==> src/rtl/tia_player_object.sv <==
// Player-graphics object stage.
// Runs a LINE_PIXELS-position horizontal counter that advances on the motion clock or on
// HMOVE pulses. It decodes NUSIZ copy boundaries into registered start strobes and
// serialises the player graphic at 1x/2x/4x width into a one-bit pixel.
//
// Ports:
//   clk        master colour clock
//   reset      synchronous active-high reset; overrides every other input
//   motck      count enable, one cycle per visible pixel
//   hmove_clk  extra count-enable pulse from the HMOVE logic
//   resp       reposition strobe; the counter goes to 0 and the serialiser goes idle
//   nusiz      number/size select
//   refp       reflect; 1 = serialise grp LSB first
//   grp        player graphic, sampled live
//   count      horizontal position 0..LINE_PIXELS-1
//   start      one-cycle pulse aligned with the count value where a copy begins
//   copy       copy index of the current/last start
//   pix        serialised player pixel
module tia_player_object #(
    parameter int unsigned LINE_PIXELS = 160,
    parameter int unsigned GFX_BITS    = 8
) (
    input  logic                clk,
    input  logic                reset,
    input  logic                motck,
    input  logic                hmove_clk,
    input  logic                resp,
    input  logic [2:0]          nusiz,
    input  logic                refp,
    input  logic [GFX_BITS-1:0] grp,
    output logic [7:0]          count,
    output logic                start,
    output logic [1:0]          copy,
    output logic                pix
);

    localparam int unsigned IdxW = $clog2(GFX_BITS);
    localparam logic [IdxW-1:0] MaxIdx = IdxW'(GFX_BITS - 1);
    localparam logic [7:0] LastPos = 8'(LINE_PIXELS - 1);

    logic [7:0]      count_q, count_d, count_inc;
    logic            start_q, start_d;
    logic [1:0]      copy_q, copy_d;
    logic            active_q, active_d;
    logic [IdxW-1:0] bit_q, bit_d;
    logic [1:0]      sub_q, sub_d;

    logic            tick;
    logic            hit;
    logic [1:0]      hit_copy;
    logic [1:0]      sub_max;

    // Both enables together still produce only one advance.
    assign tick      = motck | hmove_clk;
    assign count_inc = (count_q == LastPos) ? 8'd0 : count_q + 8'd1;

    // Boundary decode on the value the counter is about to take.
    always_comb begin
        hit      = 1'b0;
        hit_copy = 2'd0;
        if (count_inc == 8'd0) begin
            hit = 1'b1;
        end else begin
            case (nusiz)
                3'b001: if (count_inc == 8'd16) begin hit = 1'b1; hit_copy = 2'd1; end
                3'b010: if (count_inc == 8'd32) begin hit = 1'b1; hit_copy = 2'd1; end
                3'b011: begin
                    if (count_inc == 8'd16) begin hit = 1'b1; hit_copy = 2'd1; end
                    if (count_inc == 8'd32) begin hit = 1'b1; hit_copy = 2'd2; end
                end
                3'b100: if (count_inc == 8'd64) begin hit = 1'b1; hit_copy = 2'd1; end
                3'b110: begin
                    if (count_inc == 8'd32) begin hit = 1'b1; hit_copy = 2'd1; end
                    if (count_inc == 8'd64) begin hit = 1'b1; hit_copy = 2'd2; end
                end
                default: ;
            endcase
        end
    end

    // Pixel stretch factor minus one: 4x for 111, 2x for 101, 1x otherwise.
    always_comb begin
        case (nusiz)
            3'b111:  sub_max = 2'd3;
            3'b101:  sub_max = 2'd1;
            default: sub_max = 2'd0;
        endcase
    end

    // State register
    always_ff @(posedge clk) begin
        if (reset) begin
            count_q  <= 8'd0;
            start_q  <= 1'b0;
            copy_q   <= 2'd0;
            active_q <= 1'b0;
            bit_q    <= '0;
            sub_q    <= 2'd0;
        end else begin
            count_q  <= count_d;
            start_q  <= start_d;
            copy_q   <= copy_d;
            active_q <= active_d;
            bit_q    <= bit_d;
            sub_q    <= sub_d;
        end
    end

    // Next-state logic
    always_comb begin
        count_d  = count_q;
        start_d  = 1'b0;
        copy_d   = copy_q;
        active_d = active_q;
        bit_d    = bit_q;
        sub_d    = sub_q;
        if (resp) begin
            count_d  = 8'd0;
            active_d = 1'b0;
            bit_d    = '0;
            sub_d    = 2'd0;
        end else if (tick) begin
            count_d = count_inc;
            if (hit) begin
                // A new copy restarts the serialiser even mid-graphic.
                start_d  = 1'b1;
                copy_d   = hit_copy;
                active_d = 1'b1;
                bit_d    = '0;
                sub_d    = 2'd0;
            end else if (active_q) begin
                // >= so that shrinking the width mid-copy wraps on the next tick.
                if (sub_q >= sub_max) begin
                    sub_d = 2'd0;
                    if (bit_q == MaxIdx) begin
                        active_d = 1'b0;
                    end else begin
                        bit_d = bit_q + 1'b1;
                    end
                end else begin
                    sub_d = sub_q + 2'd1;
                end
            end
        end
    end

    // Outputs
    always_comb begin
        count = count_q;
        start = start_q;
        copy  = copy_q;
        pix   = active_q & (refp ? grp[bit_q] : grp[MaxIdx - bit_q]);
    end

endmodule

==> config.mk <==
export PLATFORM = ihp-sg13g2
export DESIGN_NAME = tia_player_object
export DESIGN_NICKNAME = d
export VERILOG_FILES = /design/src/rtl/tia_player_object.sv
export SDC_FILE = /design/constraint.sdc
export NUM_CORES = 1
export LEC_CHECK = 0
export BUFFER_PORTS_ARGS = -buffer_cell sg13g2_buf_2
export CAP_MARGIN = 10
export CORE_UTILIZATION = 45
export DETAILED_ROUTE_END_ITERATION = 8
export HOLD_SLACK_MARGIN = 0.02
export PLACE_DENSITY = 0.69
export SYNTH_ARGS = -nofsm -noshare
export SYNTH_HDL_FRONTEND = slang
export SYNTH_SLANG_ARGS = --single-unit
export TNS_END_PERCENT = 5
==> constraint.sdc <==
create_clock -name clk -period 3 [get_ports clk]
set_input_delay 0.3 -clock clk [delete_from_list [all_inputs] [get_ports clk]]
set_output_delay 0.3 -clock clk [all_outputs]
set_load 0.1 [all_outputs]
==> results of run 1 <==
==> worst max-delay path, cell delays in order, from the launching register on <==
cell,delay (ns)
dfrbpq_1,0.23
buf_1,0.21
mux4_1,0.27
mux4_1,0.19
and2_1,0.08
buf_2,0.19
==> routing by layer <==
| layer | global-route usage (%) | vias up |
|---|---|---|
| Metal5 | 0 | - |
| Metal4 | 0 | 0 |
| Metal3 | 7.64 | 25 |
| Metal2 | 14.3 | 433 |
| Metal1 | - | 553 |
==> power by group through the flow <==
stage	logic, mW	registers (mW)	clock network [mW]
floorplan	0.0146	0.316	0
detailed placement	0.0319	0.312	0
global route	0.0357	0.307	0.0983
finish	0.0322	0.307	0.0858
CTS	0.0319	0.307	0.0896
global placement	0.0308	0.312	0
==> synth_stat cells (all sizes together) <==
cell type / count / share of area, %
dfrbpq: 17 / 41
a21oi: 7 / 3.1
nor4: 2 / 1.6
mux4: 5 / 9.4
buf: 7 / 3.0
inv: 6 / 1.6
nand2b: 3 / 1.3
nand3: 8 / 3.6
xnor2: 3 / 2.1
nor2: 19 / 7.0
nand4: 6 / 3.2
mux2: 1 / 0.89
or2: 3 / 1.4
or3: 1 / 0.63
xor2: 3 / 2.1
nor2b: 5 / 2.2
and2: 1 / 0.45
nand3b: 3 / 1.9
tiehi: 1 / 0.36
o21ai: 10 / 4.5
nand2: 9 / 3.2
and4: 1 / 0.71
a21o: 1 / 0.63
nor3: 8 / 3.9
==> flip-flops by register name, indices dropped and copies added (netlist names) <==
name      count
count         8
bit_q         3
copy          2
sub_q         2
active_q      1
start         1
==> stage by stage <==
step           util [%]  total power, mW
2_1_floorplan         -            0.331
3_3_place_gp       55.4            0.343
3_5_place_dp       55.4            0.344
4_1_cts            56.8            0.429
5_1_grt            56.8            0.441
6_report           56.8            0.425
==> logic make-up (layout without fill, tap and decap cells) <==
logic type	count (synthesis)	in the layout	share of synthesized area, %
AO/OA/AOI/OAI	18	18	8.22
multiplexers	6	6	10.3
flip-flops	17	17	41.0
AND/OR/NAND/NOR	69	69	31.2
other	1	17	0.357
buffers and inverters	13	47	4.65
XOR/XNOR	6	6	4.29
==> path summary, 6_finish.rpt <==
check / startpoint / slack [ns] / endpoint
setup / recovery: bit_q[1] / 1.36 / pix
hold / removal: reset / 0.26 / copy[1]
setup reg to reg: count[5] / 1.67 / bit_q[0]
hold reg to reg: copy[1] / 0.30 / copy[1]
==> area by class of cell <==
cell class / count / area, sq um / share of cell area, %
tie: 17 / 123 / 5.06
multi-input combinational: 99 / 1100 / 45.0
inverter: 6 / 32.7 / 1.34
timing repair buffer: 33 / 290 / 11.9
clock inverter: 3 / 16.3 / 0.670
clock buffer: 5 / 45.4 / 1.86
sequential: 17 / 833 / 34.2
==> results.sh, run 1 <==
export IMPL_outcome="finished, final reports clean"
export IMPL_place_congestion=0.500
export IMPL_swShare_pct=16.5
export IMPL_place_ws_ns=1.56
export IMPL_grt_first_pass_wirelength_um=6140
export IMPL_syn_area_sq_um=2030
export IMPL_slew_headroom_pct=87.8
export IMPL_dp_hpwl_um=3020
export IMPL_n_fill_cell=258
export IMPL_end_kind="output port"
export IMPL_maxCapViolations=0
export IMPL_drv_fanout=0
export IMPL_hold_ws_ns=0.261
export IMPL_synth_seq_cells=17
export IMPL_cts_setup_buffers=0
export IMPL_drtAntennaViolNets=0
export IMPL_synth_cells=130
export IMPL_ys_seq_area_share_pct=41.0
export IMPL_fin_cells=180
export IMPL_antenna_cells=0
export IMPL_dr_pass1_iters=4
export IMPL_clkTransAtPathRegs_ns=0.05
export IMPL_track_usage_pct=5.25
export IMPL_final_cell_mix="buf_2 (33), nor2_1 (18), dfrbpq_1 (17), tiehi (17), o21ai_1 (10)"
export IMPL_slew_violations=0
export IMPL_drc=0
export IMPL_hold_path_class="in -> reg"
export IMPL_num_io_pins=29
export IMPL_max_freq_ghz=0.609
export IMPL_p_switching_mw=0.0700
export IMPL_path_class="reg -> out"
export IMPL_placed_cell_area_sq_um=2380
export IMPL_cell_internal_pwr_mw=0.355
export IMPL_p_clk_share_pct=20.2
export IMPL_fin_setup_tns_ns=0
export IMPL_power_frac_comb_pct=7.6
export IMPL_grt_overflow=0
export IMPL_ys_warnings_count=1
export IMPL_wl_metal4_um=115
export IMPL_fin_nets=196
export IMPL_final_common_cell="buf_2"
export IMPL_area_growth_pct=20.0
export IMPL_highest_layer="Metal4"
export IMPL_tightestPinTransition_ns=0.305
export IMPL_die_h_um=102
export IMPL_leakagePower_nw=122
export IMPL_min_period_ns=1.64
export IMPL_first_iter_violations=59
export IMPL_cts_root_buf="buf_2"
export IMPL_cts_sinks=17
export IMPL_route_metal3_wl_um=1540
export IMPL_synth_area_per_cell_sq_um=15.6
export IMPL_vias=1011
export IMPL_start_util_pct=47.4
export IMPL_cts_hold_buffers=0
export IMPL_worstPathArrival_ns=1.34
export IMPL_num_rows=17
export IMPL_hold_viol_final=0
export IMPL_stdcell_area_sq_um=2440
export IMPL_ir_drop_v=0.00126
export IMPL_die_w_um=102
export IMPL_nWellTaps=0
export IMPL_portBuffers=28
export IMPL_die_area_sq_um=10400
export IMPL_grt_pass1_vias=1069
export IMPL_rsz0062_at_grt="false"
export IMPL_finalSetupViolCount=0
export IMPL_totalWireLength_um=3680
export IMPL_seqPwrFrac_pct=72.3
export IMPL_cts_tree="done"
export IMPL_layout_drive_gt1_share_pct=20.6
export IMPL_metal2_length_um=2030
export IMPL_critPathLaunchType="flip-flop"
export IMPL_setup_ws_ns=1.36
export IMPL_coreArea_sq_um=4290
export IMPL_r2r_cells=6
export IMPL_numCtsBuffers=5
export IMPL_required_ns=2.70
export IMPL_min_path_cells=2
export IMPL_p_per_area_nw_per_um2=175
export IMPL_dp_cells=172
export IMPL_grt_max_degree=9
export IMPL_crit_path_max_fanout=6
export IMPL_fin_skew_ns=0.00841
export IMPL_wl_per_cell_um=20.5
export IMPL_cts_buffer_depth=2
export IMPL_worstSkewPairLatency_ns=0.19
export IMPL_via_per_inst=5.62
export IMPL_synth_distinct_cells=30
export IMPL_ctsResizeCount=0
export IMPL_fin_crit_sh_pct=54.8
export IMPL_htreeDepth=2
export IMPL_grt_antenna_before_repair=0
Power figures use the tool's default switching activity.
==> run 2: changes to the inputs <==
--- a/config.mk
+++ b/config.mk
@@ -10,7 +10,7 @@
 export CORE_UTILIZATION = 45
 export DETAILED_ROUTE_END_ITERATION = 8
 export HOLD_SLACK_MARGIN = 0.02
-export PLACE_DENSITY = 0.69
+export PLACE_DENSITY = 0.71
 export SYNTH_ARGS = -nofsm -noshare
 export SYNTH_HDL_FRONTEND = slang
 export SYNTH_SLANG_ARGS = --single-unit
==> constraint.sdc (replaced) <==
create_clock -name clk -period 1.4 [get_ports clk]
set_input_delay 0.14 -clock clk [delete_from_list [all_inputs] [get_ports clk]]
set_output_delay 0.14 -clock clk [all_outputs]
set_load 0.1 [all_outputs]
==> run 2 against run 1 <==
Effect of this change: worst hold slack lost 0.17 ns; clock skew grew 0.0027 ns; clock power grew 120%; register-to-register slack lost 1.5 ns; worst setup slack lost 1.2 ns; via count shrank 2.5%; final area grew 1.3%; power grew 120%; non-clock buffer count grew 3; combinational power grew 120%.
==> results.sh, run 2 (synthesis gave the netlist of run 1 again) <==
export IMPL_die_h_um=102
export IMPL_hold_ws_ns=0.0880
export IMPL_slew_violations=0
export IMPL_r2r_start="count[7]"
export IMPL_first_iter_violations=38
export IMPL_place_congestion=0.480
export IMPL_stdcell_area_sq_um=2470
export IMPL_fin_nets=199
export IMPL_grt_pass1_vias=996
export IMPL_wl_metal4_um=58
export IMPL_drtAntennaViolNets=0
export IMPL_grt_antenna_before_repair=0
export IMPL_num_io_pins=29
export IMPL_layout_drive_gt1_share_pct=23.5
export IMPL_cts_root_buf="buf_2"
export IMPL_grt_max_degree=9
export IMPL_hold_viol_final=0
export IMPL_cts_hold_buffers=0
export IMPL_worstSkewPairLatency_ns=0.19
export IMPL_metal2_length_um=2120
export IMPL_path_class="reg -> out"
export IMPL_cts_buffer_depth=2
export IMPL_maxCapViolations=0
export IMPL_antenna_cells=0
export IMPL_track_usage_pct=5.09
export IMPL_critPathLaunchType="flip-flop"
export IMPL_cts_tree="done"
export IMPL_grt_overflow=0
export IMPL_min_period_ns=1.28
export IMPL_fin_crit_sh_pct=91.2
export IMPL_rsz0062_at_grt="false"
export IMPL_hold_path_class="in -> reg"
export IMPL_largest_reg_flops=8
export IMPL_die_area_sq_um=10400
export IMPL_area_growth_pct=21.6
export IMPL_clkTransAtPathRegs_ns=0.06
export IMPL_vias=986
export IMPL_dr_pass1_iters=4
export IMPL_tightestPinTransition_ns=0.253
export IMPL_required_ns=1.26
export IMPL_htreeDepth=2
export IMPL_crit_path_max_fanout=5
export IMPL_portBuffers=28
export IMPL_nWellTaps=0
export IMPL_startpoint="bit_q[1]"
export IMPL_worstPathArrival_ns=1.14
export IMPL_n_fill_cell=256
export IMPL_cts_sinks=17
export IMPL_drv_fanout=0
export IMPL_end_kind="output port"
export IMPL_outcome="finished, final reports clean"
export IMPL_p_per_area_nw_per_um2=372
export IMPL_route_metal3_wl_um=1530
export IMPL_ir_drop_v=0.00503
export IMPL_start_util_pct=47.4
export IMPL_totalWireLength_um=3710
export IMPL_cts_setup_buffers=0
export IMPL_max_freq_ghz=0.784
export IMPL_leakagePower_nw=120
export IMPL_drc=0
export IMPL_num_rows=17
export IMPL_total_power_mw=0.919
export IMPL_coreArea_sq_um=4290
export IMPL_finalSetupViolCount=0
export IMPL_fin_skew_ns=0.0111
export IMPL_final_common_cell="buf_2"
export IMPL_grt_first_pass_wirelength_um=5900
export IMPL_numCtsBuffers=5
export IMPL_final_cell_mix="buf_2 (33), nor2_1 (18), tiehi (17), dfrbpq_1 (11), o21ai_1 (10)"
export IMPL_die_w_um=102
export IMPL_slew_headroom_pct=89.9
export IMPL_ctsResizeCount=0
export IMPL_worstHoldStart="reset"
export IMPL_placed_cell_area_sq_um=2410
export IMPL_dp_hpwl_um=3000
export IMPL_wl_per_cell_um=20.3
export IMPL_via_per_inst=5.39
run 2: final cells by class:
| cell class | count | area, sq um | area share (%) |
|---|---|---|---|
| clock buffer | 5 | 45.4 | 1.84 |
| clock inverter | 3 | 16.3 | 0.661 |
| inverter | 6 | 32.7 | 1.32 |
| multi-input combinational | 99 | 1100 | 44.4 |
| sequential | 17 | 844 | 34.2 |
| tie | 17 | 123 | 5.00 |
| timing repair buffer | 36 | 312 | 12.6 |
run 2: worst paths after layout:
path / endpoint / slack (ns) / cells past startpoint
max: pix / 0.12 / 4
min: copy[1] / 0.09 / 2
max reg2reg: copy[0] / 0.21 / 6
min reg2reg: copy[1] / 0.32 / 2
run 2: report_power, final:
part / internal, mW / switching [mW]
logic: 0.0282 / 0.0417
registers: 0.657 / 0.00266
clock network: 0.0774 / 0.112
total: 0.763 / 0.157
run 2: worst max-delay path, stage by stage, from the launching register on:
cell and delay, ns:
dfrbpq_2 0.26, mux4_1 0.25, mux4_1 0.19, and2_1 0.08, buf_2 0.19
run 2: metrics by stage:
stage	TNS (ns)	utilization, %	std cells	worst slack [ns]
after floorplan	-0.00765	-	146	-0.00765
after global placement	0	56.1	175	0.264
after detailed placement	0	56.1	175	0.255
after CTS	0	57.6	183	0.0444
after global routing	0	57.6	183	0.0473
final	0	57.6	183	0.124
run 2: routing by layer:
layer / vias to the layer above / part of all wire [%] / global-route usage [%]
Metal5: - / 0 / 0
Metal4: 0 / 1.6 / 0
Metal3: 14 / 41 / 7.64
Metal2: 415 / 57 / 13.5
Metal1: 557 / - / -
